## src/rtl/uart_tx_buffer.sv

```systemverilog
// uart_tx_buffer: character FIFO between the SoC UART transmit port and the console printer.
// Bytes are accepted under a valid/ready handshake. They are drained as one-cycle out_valid
// pulses, with DRAIN_GAP idle cycles forced after every emitted byte.
// A byte with bit 7 set is the end-of-simulation marker. Once the marker is accepted, input is
// refused, the queue drains, the marker is emitted last, and the block stays idle until reset.
//
// Optional feature (macro undefined by default):
//   UART_TX_BUFFER_CRLF_EN - a popped 0x0A is emitted as 0x0D followed by 0x0A.
//
// Ports:
//   clock     - sole clock, rising edge
//   reset     - asynchronous active-low reset
//   in_valid  - SoC presents in_ch
//   in_ch     - byte from the SoC; bit 7 set marks end of simulation
//   in_ready  - buffer accepts in_ch this cycle
//   out_valid - one-cycle pulse per emitted byte (registered)
//   out_ch    - emitted byte (registered); only meaningful with out_valid
//   level     - FIFO occupancy
//   done      - marker has been emitted; sticky until reset
module uart_tx_buffer #(
   parameter int unsigned DEPTH     = 16,
   parameter int unsigned DRAIN_GAP = 0
) (
   input  logic                   clock,
   input  logic                   reset,
   input  logic                   in_valid,
   input  logic [7:0]             in_ch,
   output logic                   in_ready,
   output logic                   out_valid,
   output logic [7:0]             out_ch,
   output logic [$clog2(DEPTH):0] level,
   output logic                   done
);

   localparam int unsigned PtrW = $clog2(DEPTH);
   localparam int unsigned GapW = (DRAIN_GAP > 0) ? $clog2(DRAIN_GAP + 1) : 1;
   localparam logic [PtrW:0]   LevelFull = (PtrW + 1)'(DEPTH);
   localparam logic [GapW-1:0] GapLoad   = GapW'(DRAIN_GAP);

   typedef enum logic [1:0] {StRun, StEnding, StDone} state_e;

   state_e          state_q, state_d;
   logic [7:0]      mem_q [DEPTH];
   logic [PtrW-1:0] wr_ptr_q, wr_ptr_d, rd_ptr_q, rd_ptr_d;
   logic [PtrW:0]   level_q, level_d;
   logic [GapW-1:0] gap_q, gap_d;
   logic            out_valid_q, out_valid_d;
   logic [7:0]      out_ch_q, out_ch_d;
   logic            done_q, done_d;

   logic            push, emit, pop, marker_out;
   logic [7:0]      head, emit_ch;

   assign head = mem_q[rd_ptr_q];
   assign push = in_valid && in_ready;
   assign emit = (level_q != '0) && (gap_q == '0);

`ifdef UART_TX_BUFFER_CRLF_EN
   logic cr_sent_q, cr_sent_d;
   logic cr_slot;

   // First slot for a queued LF carries the CR; the entry stays queued until its LF slot.
   assign cr_slot = (head == 8'h0A) && !cr_sent_q;
   assign emit_ch = cr_slot ? 8'h0D : head;
   assign pop     = emit && !cr_slot;

   always_comb begin
      cr_sent_d = cr_sent_q;
      if (emit) begin
         cr_sent_d = cr_slot;
      end
   end

   always_ff @(posedge clock or negedge reset) begin
      if (!reset) begin
         cr_sent_q <= 1'b0;
      end else begin
         cr_sent_q <= cr_sent_d;
      end
   end
`else
   assign emit_ch = head;
   assign pop     = emit;
`endif

   assign marker_out = pop && head[7];

   // FSM: state register
   always_ff @(posedge clock or negedge reset) begin
      if (!reset) begin
         state_q <= StRun;
      end else begin
         state_q <= state_d;
      end
   end

   // FSM: next state
   always_comb begin
      state_d = state_q;
      unique case (state_q)
         StRun:    if (push && in_ch[7]) state_d = StEnding;
         StEnding: if (marker_out)       state_d = StDone;
         StDone:                         state_d = StDone;
         default:                        state_d = StRun;
      endcase
   end

   // FSM: outputs; depends on registered state only, never on in_valid
   always_comb begin
      in_ready = (state_q == StRun) && (level_q != LevelFull);
   end

   // FIFO and drain datapath
   always_comb begin
      wr_ptr_d    = push ? wr_ptr_q + 1'b1 : wr_ptr_q;
      rd_ptr_d    = pop ? rd_ptr_q + 1'b1 : rd_ptr_q;
      level_d     = level_q;
      if (push && !pop) begin
         level_d = level_q + 1'b1;
      end else if (!push && pop) begin
         level_d = level_q - 1'b1;
      end
      gap_d = gap_q;
      if (emit) begin
         gap_d = GapLoad;
      end else if (gap_q != '0) begin
         gap_d = gap_q - 1'b1;
      end
      out_valid_d = emit;
      out_ch_d    = emit ? emit_ch : out_ch_q;
      done_d      = done_q || marker_out;
   end

   always_ff @(posedge clock or negedge reset) begin
      if (!reset) begin
         wr_ptr_q    <= '0;
         rd_ptr_q    <= '0;
         level_q     <= '0;
         gap_q       <= '0;
         out_valid_q <= 1'b0;
         out_ch_q    <= 8'h00;
         done_q      <= 1'b0;
      end else begin
         wr_ptr_q    <= wr_ptr_d;
         rd_ptr_q    <= rd_ptr_d;
         level_q     <= level_d;
         gap_q       <= gap_d;
         out_valid_q <= out_valid_d;
         out_ch_q    <= out_ch_d;
         done_q      <= done_d;
      end
   end

   // Storage needs no reset: occupancy is tracked by level_q alone.
   always_ff @(posedge clock) begin
      if (push) begin
         mem_q[wr_ptr_q] <= in_ch;
      end
   end

   assign out_valid = out_valid_q;
   assign out_ch    = out_ch_q;
   assign level     = level_q;
   assign done      = done_q;

endmodule

```

## config.mk

```make
export PLATFORM = asap7
export DESIGN_NAME = uart_tx_buffer
export DESIGN_NICKNAME = d
export VERILOG_FILES = /design/src/rtl/uart_tx_buffer.sv
export SDC_FILE = /design/constraint.sdc
export NUM_CORES = 1
export LEC_CHECK = 0
export BUFFER_PORTS_ARGS = -buffer_cell BUFx2_ASAP7_75t_R
export CORE_MARGIN = 1.5
export CORE_UTILIZATION = 40
export CORNER = TC
export CTS_CLUSTER_DIAMETER = 15
export DETAILED_ROUTE_END_ITERATION = 16
export SKIP_CTS_REPAIR_TIMING = 1
export SKIP_LAST_GASP = 1
export SLEW_MARGIN = 20
export SYNTH_ARGS = -nofsm -noshare
export SYNTH_HDL_FRONTEND = slang
export SYNTH_SLANG_ARGS = --single-unit
```

## constraint.sdc

```tcl
# times in ps, capacitances in fF
create_clock -name clock -period 296 [get_ports clock]
set_input_delay 59.2 -clock clock [delete_from_list [all_inputs] [get_ports clock]]
set_output_delay 59.2 -clock clock [all_outputs]
set_load 1 [all_outputs]
```

# Word level (Yosys, flattened, before mapping)
# Memories as Yosys holds them, arrays and structs flattened.
# Index checks and enable logic that the tools add are counted.
[word_totals]
n_memories = 1
ramBits = 128
output_inout_bits = 16
regBits = 26
wordCells = 43
[mem_list]
columns = ["name", "depth", "width", "rd", "rd_ports_with_merged_regs", "wr", "line_no", "rtl"]
rows = [
  ["mem_q", 16, 8, 1, 0, 1, "43", "logic [7:0] mem_q [DEPTH];"],
]
[classes]
reduce_logical = 14
bitwise_logic = 1
add_sub_neg = 5
eq_ne = 5
muxes = 9
[op_table]
columns = ["op", "n"]
rows = [
  ["$mux W5", 2],
  ["$add A4 B1 Y4 const B", 2],
  ["$logic_and A1 B1 Y1", 7],
  ["$pmux W2 S3", 1],
  ["$add A5 B1 Y5 const B", 1],
  ["$ne A5 B5 Y1 const B", 1],
  ["$reduce_bool A5 Y1", 1],
  ["$sub A5 B1 Y5 const B", 1],
  ["$mux W1", 4],
  ["$mux W2", 2],
  ["$ne A2 B2 Y1 const B", 2],
  ["$eq A2 B1 Y1 const B", 1],
  ["$eq A2 B2 Y1 const B", 1],
  ["$logic_not A1 Y1", 2],
  ["$logic_not A2 Y1", 1],
  ["$reduce_and A2 Y1", 1],
  ["$reduce_bool A2 Y1", 1],
  ["$logic_or A1 B1 Y1", 1],
  ["$not A1 Y1", 1],
  ["$sub A1 B1 Y1 const B", 1],
]

# Depth between registers and ports, before layout
# Gate-level depths: netlist (run 1).
[depth]
word_depth = 7
ltp_mapped = 9
mapped_depth_nobuf = 6

# Worst setup path after synthesis (run 1)
# OpenSTA, ideal clock, no wires.
[synth_timing]
path_kind = "reg2reg"
start = "reg level_q[0] (netlist: level[0])"
end = "mem mem_q[13][6]"
synth_period_minus_slack_ps = 301.8
setup_time_ps = 17.5
setup_slack_ps = -5.8
required_ps = 278.5
arrival_ps = 284.3
n_path_buf = 2
path_stages_with_launch = 8
path_cell_list = "DFFASRHQNx1 AND4x2 BUFx6f AOI211x1 AND2x4 BUFx12f NOR2x1 AO21x2"
[synth_between]
elab_chain_cells = 5
[synth_lines]
columns = ["item", "line_no", "rtl"]
rows = [
  ["from (decl)", "45", "logic [PtrW:0] level_q, level_d;"],
  ["from (signal assigned)", "146", "level_q <= level_d;"],
  ["$ne A5 B5 Y1", "110", "in_ready = (state_q == StRun) && (level_q != LevelFull);"],
  ["$logic_and A1 B1 Y1", "110", ""],
  ["$logic_and A1 B1 Y1", "55", "assign push = in_valid && in_ready;"],
  ["$mux W1", "156", "if (push) begin"],
  ["$mux W1 (implied by the code)", "157", "mem_q[wr_ptr_q] <= in_ch;"],
  ["to (decl)", "43", ""],
]
# Every way passes these cells.

# Worst setup path after layout (run 1)
[layout_timing]
start = "reg level_q[1] (netlist: level[1])"
end = "out in_ready"
[layout_between]
elab_chain_cells = 2
[layout_lines]
columns = ["item", "line_no", "rtl"]
rows = [
  ["$ne A5 B5 Y1", "110", ""],
  ["$logic_and A1 B1 Y1", "110", ""],
  ["to (decl)", "28", "output logic in_ready,"],
]
# Every way passes these cells.

==> summary.md, run 1 <==
The kind of cell adding the most delay to the critical path is simple AND/OR/NAND/NOR gates. The critical path goes through AND4x2 > NAND2x2 > BUFx6f > AND3x1 > BUFx3. The run gives 860 as the net count of the finished layout. The flip-flop cell with the highest count after synthesis is DFFHQNx1. Of the cells placed in the final design, the portion with a size suffix greater than 1 is 26.0%. The final reports fail on negative setup slack.

The H-tree depth reported by CTS came out at 4. The worst register-to-register path begins at level[1]. Summing all multi-input logic gate instances after layout gives 50.9 sq um. Final hold analysis gives a worst-case slack of 4.57 ps. For this design the static power due to leakage is 94.1 nW.

The class of the tightest hold or removal check was primary input to async pin. The type of origin of the critical path was a register. The die area came out at 371 sq um.

The worst register-to-register path ends at mem_q[5][2]. The M3 track utilization from global routing is 13.8%, and the logic depth of the worst path, buffers included is 5. The distinct cell type count of the synthesized netlist was 36; the maximum achievable frequency was 3040 MHz. Clock tree synthesis found a total of 153 sinks.

No sink is reached through more buffers than the 2 on the longest clock path. For the number of global-route vias before repair, the log shows 6178. Buffers inserted during clock tree synthesis total 17. The share of the Yosys chip area taken by registers is 44.2%.

For this design, the slowest cell found on the critical path is DFFASRHQNx1. The number of core rows is 59. The number of hold violations in the final report came out at 0. The wire length after detailed routing was 2200 microns.

The largest single stage delay on the critical path is 68 ps. TritonCTS built the clock tree. The die outline width is 19.3 microns, and the number of remaining DRC errors is 0. The number of synthesized register bits was 153; the power density over cell area was 30000 nW/um^2. For this run the aggregate overflow at the end of global routing stands at 0.

Max-cap violations in this run came to 0. The run gives 0 as the total inserted antenna cells. At the pin with the least slew margin, the transition time is 118 ps. Final count of negative-setup-slack endpoints: 8. The final-layout fill cell count is 1366. The worst path uses 111% of the clock period.

In this run the mean area of a mapped cell was 0.132 sq um. Along the worst path, the maximum fanout reaches 4. The run gives 46.8 sq um as the combined flip-flop and latch cell area.

The cell area after synthesis is 106 sq um, and the count of warnings emitted by yosys is 1. The run gives 0 as the count of final max-slew check failures. The core region is 259 sq um. The quantity of I/O buffers inserted on ports is 26, and the fraction of M2 tracks used by global routing is 18.2%. The run finished, with violations left.

Measured against its own limit, the worst slew margin works out to 63.1%. The first global-routing pass estimated 3360 microns of wire. The HPWL after detailed placement is 1470 microns. From synthesis to final layout, the design area changed by 11.2%.

IR analysis of the VDD net gives a maximum drop of 10.9 mV. The clock period minus worst slack was 329 ps. Count of nets left with antenna violations after detail routing: 0. The logs give 802 for the cell count after synthesis and 27 for the number of ports placed on the die boundary.

Global routing used 1.78% of the available M4 tracks. The tools report the final instance area as 118 sq um. Busiest metal layer after global routing: M2. In this run the clock root is driven by a BUFx4. At the end of routability-driven placement, the weighted congestion stood at 0.590. STA classifies the critical path endpoint as an output port. In this run the register-to-register setup slack is -0.6 ps. The initial standard-cell utilization of the core was 40.9%. After detailed routing, the average wire length per cell comes to 2.25 microns.

The critical path in this run is classified as register to output port. The placed instances occupy a cell area of 111 sq um. The clock-pin slew on the worst setup and hold paths was 17 ps. After the first detailed-routing iteration, the DRC count stood at 169. Data on the critical path arrives at its endpoint at 270 ps.

Cell count of the worst reg-to-reg path: 6. Y dimension of the die: 19.3 microns. For this run, asynchronously set or reset flops after synthesis account for 16.3%.

The first detailed-routing pass ran for 4 iterations. The run gives 5.97 ps as the worst-case clock skew. Summing over every cut layer, the via total after detailed routing is 7071.

Setup repair after global routing could not meet its margin everywhere. Timing analysis after detailed placement gives a worst setup slack of 7.76 ps. The worst setup slack after layout came out at -33.3 ps. The maximum number of pins on one net before global-route repair was 76.

The clock latency at the later pin of the worst-skew pair was 85 ps; the via density per instance was 7.22. The run gives 7.24% as the total global-route track usage. The number of buffers and inverters on the critical path is 2. Data on the critical path is required at its endpoint by 237 ps.
[placed cells by master, fill, tap and decap left out, drive strengths merged, types with 25 or more instances in the layout]
cell type,n
AO21,119
BUF,91
DFFASRHQN,25
DFFHQN,128
INV,77
NAND2,103
NOR2,77
OA21,28
OA211,41
OR3,25
TIEHI,25
[worst max path at each step]
stage | start | end | slack (ps)
4_1_cts | level[1] | in_ready | -64
3_5_place_dp | level[1] | mem_q[15][3] | 8
6_report | level[1] | in_ready | -33
5_1_grt | level[1] | in_ready | -42
2_1_floorplan | level[0] | mem_q[15][0] | -5
3_3_place_gp | level[1] | mem_q[7][7] | 11
[registers in the layout, indices dropped and copies added (netlist names)]
| name | flops |
|---|---|
| mem_q | 128 |
| level | 5 |
| wr_ptr_q | 4 |
| out_ch | 8 |
| rd_ptr_q | 4 |
| out_valid | 1 |
| done | 1 |
| state_q | 2 |
[routing by layer]
metal	vias up	routed length, microns
M1	2768	-
M3	309	1030
M5	0	31
M7	-	0
M2	3960	981
M4	34	159
M6	0	0
[layout make-up]
cell class	count	share of cell area, %
multi-input cells	514	43.2
well taps	118	2.92
clock inverters	9	0.941
flip-flops and latches	153	39.7
repair buffers	69	5.69
inverters	69	2.59
clock buffers	22	3.97
tie cells	25	0.928
[where the power goes]
group | internal [W] | switching [W] | total, W
logic | 0.000835 | 0.000735 | 0.00157
registers | 0.00115 | 0.000206 | 0.00135
clock network | 0.000347 | 0.000259 | 0.000606
[per-stage QoR]
step | power [W] | utilization, % | cells | setup TNS, ps
2_1_floorplan | 0.00267 | - | 826 | -42.6
3_5_place_dp | 0.00292 | 42.9 | 941 | 0
5_1_grt | 0.00365 | 45.5 | 979 | -273
3_3_place_gp | 0.00291 | 42.9 | 941 | 0
6_report | 0.00353 | 45.5 | 979 | -35.6
4_1_cts | 0.00352 | 45.1 | 972 | -64.4
[Yosys cell counts, types with 11 or more instances]
cell type	n	area share (%)
AND3x1	21	1.7
INVx1	68	2.8
OA211x2	41	4.5
OAI21x1	14	1.5
OR3x1	25	2.1
NOR2x1	77	6.4
AND2x2	20	1.7
AND4x1	22	2.1
DFFASRHQNx1	25	8.9
BUFx2	47	3.2
BUFx3	11	0.91
OA21x2	28	2.7
AO21x1	115	9.5
DFFHQNx1	128	35
NAND2x1	103	8.5
[worst reg2reg max path, stage by stage, from the launching register on]
cell	delay, ps
DFFASRHQNx1	68
AND4x2	49
BUFx3	26
AOI211x1	39
AND2x2	60
NOR2x1	21
AO21x1	19
[cell families (layout without fill, tap and decap cells)]
family,after synthesis,after routing,share of synthesized area [%]
AO/OA/AOI/OAI,224,224,21.8
XOR/XNOR,7,7,1.06
buffers and inverters,134,169,8.08
flip-flops,153,153,44.2
other,1,25,0.0413
AND/OR/NAND/NOR,283,283,24.9
Note: power is estimated with default switching activity, not from simulation.
==> run 2, diff against run 1 <==
- MAX_ROUTING_LAYER: default -> M5
==> run 2 against run 1 <==
Against the previous run: the run still ends with negative setup slack unresolved; routed wire length unchanged; worst hold slack worse by 1.3 ps; global-route usage grew 2.3 points; critical path depth is the same; first-iteration DRC count down 34%; register-to-register slack hardly changed; cell area grew 0.83%; cell count grew 0.41%; clock skew grew 0.57 ps; via count down 1.1%; worst setup slack gained 1.8 ps; flip-flop and latch count unchanged; critical endpoint unchanged.
==> summary.md, run 2 (synthesized netlist as in run 1, its figures left out) <==
Switching share of total power: 33.3% (-0.64 points). The relative slew slack was 63.8% (+0.72 points). For the number of hold violations in the final report, the log shows 0 (unchanged).

Number of flip-flops in the largest register: 128 (unchanged). The tools report the number of optimization iterations in the first detailed-route pass as 4 (unchanged). The highest net fanout along the worst path works out to 5 (+1). Leaving out fill and tap cells, the most frequent cell in the layout is DFFHQNx1. The net switching power of the design was 0.00120 W (-0.25%); the fraction of layout cells with a size suffix above 1 was 26.2% (+0.23 points). The logs give 6239 (+0.99%) for the number of global-route vias before repair and 0.00239 W (+2.7%) for the internal cell power. The run gives 119 sq um (+0.83%) as the final instance area. The type of the setup path with the least slack is register to output port. The total buffers and inverters traversed by the critical path is 2 (unchanged), and the fraction of the core area covered by cells at the end of the flow is 45.9% (+0.38 points). Among cell families on the critical path, the largest total delay comes from simple AND/OR/NAND/NOR gates. The clock period minus worst slack came out at 327 ps (-1.82 ps).

The number of CTS-inserted buffers was 17 (unchanged); the required time reported for the critical path endpoint was 237 ps (about the same). TritonCTS built the clock tree. The transition time of the tightest slew-check pin was 116 ps (-2.30 ps); the total global-route track usage was 9.51% (+2.3 points).

The clock-pin slew on the worst setup and hold paths was 16 ps (about the same). The source of the critical timing path was level[1]. The wire length after detailed routing was 2200 microns (unchanged).

The count of placed standard cells including taps was 942 (+0.11%). The logs give 3.23 ps (-1.33 ps) for the final worst hold slack and 10.5 mV (-3.7%) for the worst vdd rail ir drop. For the clock share of power, the log shows 18.6% (+1.4 points).

The count of final max-slew check failures is 0 (unchanged), and the sequential share of power is 37.8% (-0.6 points). Setup repair after global routing could not meet its margin everywhere. For the worst setup slack after layout, the log shows -31.4 ps (+1.82 ps). The clock sink count is 153 (unchanged). Leaving out fill and tap cells, the most frequent cells in the layout are DFFHQNx1 (128), AO21x1 (115), NAND2x1 (100), NOR2x1 (76), INVx1 (68).

The power density over cell area is 30200 nW/um^2 (+0.84%), and the maximum buffer depth of the clock tree is 2 (unchanged). The die area was 371 sq um (unchanged). The fraction of the cycle the final worst path needs is 111% (-0.62 points). HPWL after detailed placement: 1490 microns (+1.3%). The flow ran to the end, but the final reports show violations. The routability-driven placement congestion ratio is 0.655 (+11%), and the via density per instance is 7.11 (-1.5%).

The total congestion overflow was 0 (unchanged); the delay of the slowest cell on the worst path was 64 ps (-4 ps). The count of nets left with antenna violations after detail routing was 0 (unchanged). The tools report the combinational share of power as 43.6% (-0.9 points). The non-filler instance count after layout is 983 (+0.41%), and the H-tree depth reported by CTS is 4 (unchanged). The max capacitance violation total was 0 (unchanged). More flip-flops sit in one register than any other, and that register is mem_q.

The tree is rooted in a BUFx4. The checks that failed: negative setup slack. The run gives 863 (+0.35%) as the net count of the finished layout. The run gives 57 (-25%) as the maximum number of pins on one net before global-route repair. The logs give 1362 (-0.29%) for the final-layout fill cell count and 5.74 ps (-2.02 ps) for the pre-CTS setup slack. The final count of negative-setup-slack endpoints is 1 (-7). For the number of core rows, the log shows 59 (unchanged).

For the starting DRC count in detailed routing, the log shows 112 (-34%). The static leakage was 95.3 nW (+1.3%). The signal on the critical path passes through AND4x2 > NAND2x2 > BUFx6f > AND3x1 > BUFx3. The logs give 40.9% (unchanged) for the initial standard-cell utilization of the core and 27 (unchanged) for the number of ports placed on the die boundary. The worst register-to-register path begins at level[1]. The maximum achievable frequency is 3050 MHz (+0.56%), and the die outline width is 19.3 microns (unchanged).

The y dimension of the die was 19.3 microns (unchanged). The area growth from synthesis to layout is 12.1%. For the core box area, the log shows 259 sq um (unchanged).

The placed instance area was 111 sq um (-0.13%). STA classifies the critical path endpoint as an output port. The worst hold path belongs to the class primary input to async pin. Among all stages on the critical path, the largest delay is contributed by DFFASRHQNx1.

The number of remaining DRC errors was 0 (unchanged); the first-pass GRT wire length was 3380 microns (+0.63%). The clock latency at the later pin of the worst-skew pair was 86 ps (about the same); the total via count after detailed routing was 6990 (-1.1%). The endpoint arrival time on the critical path was 268 ps (-2 ps); the total inserted antenna cells was 0 (unchanged). The worst setup path is launched from a register. The quantity of I/O buffers inserted on ports is 26 (unchanged).

The per-cell routed wire length is 2.24 microns (-0.41%), and the worst-case clock skew is 6.53 ps (+0.566 ps).
-- run 2: power groups by stage --
stage	Sequential [W]	Combinational (W)	Clock (W)
2_1_floorplan	0.00135	0.00132	0
3_3_place_gp	0.00138	0.00153	0
3_5_place_dp	0.00138	0.00154	0
4_1_cts	0.00136	0.00154	0.000673
5_1_grt	0.00137	0.00164	0.000692
6_report	0.00136	0.00157	0.000669
-- run 2: final timing paths --
| kind | endpoint | slack, ps | cells past startpoint |
|---|---|---|---|
| min | wr_ptr_q[3] | 3 | 2 |
| max in group asynchronous | out_ch[5] | 256 | 2 |
| max reg2reg | mem_q[11][7] | 0.2 | 6 |
| min reg2reg | mem_q[8][7] | 51 | 1 |
| min in group clock | mem_q[5][5] | 24 | 2 |
| max | in_ready | -31 | 5 |
-- run 2: per-stage QoR --
stage	TNS (ps)	total power, W
2_1_floorplan	-42.6	0.00267
3_5_place_dp	0	0.00291
4_1_cts	-63.2	0.00357
5_1_grt	-130	0.00371
3_3_place_gp	0	0.00291
6_report	-31.4	0.00359
-- run 2: routing by layer --
metal  routed length [microns]  vias to the layer above  GRT usage, %  share of wire (%)
M7                           0                        -             -                  0
M6                           0                        0             -                  0
M5                          34                        0          1.58                1.5
M4                         157                       26          2.11                7.1
M3                        1040                      294          14.3                 47
M2                         964                     3895          17.6                 44
M1                           -                     2775             -                  -
-- run 2: cell type report --
| class | count | area [sq um] | share of cell area (%) |
|---|---|---|---|
| multi-input combinational | 514 | 50.9 | 42.9 |
| sequential | 153 | 46.8 | 39.4 |
| timing repair buffer | 72 | 6.78 | 5.71 |
| clock buffer | 25 | 5.58 | 4.70 |
| tap | 118 | 3.44 | 2.90 |
| inverter | 69 | 3.03 | 2.55 |
| clock inverter | 7 | 1.12 | 0.945 |
| tie | 25 | 1.09 | 0.921 |
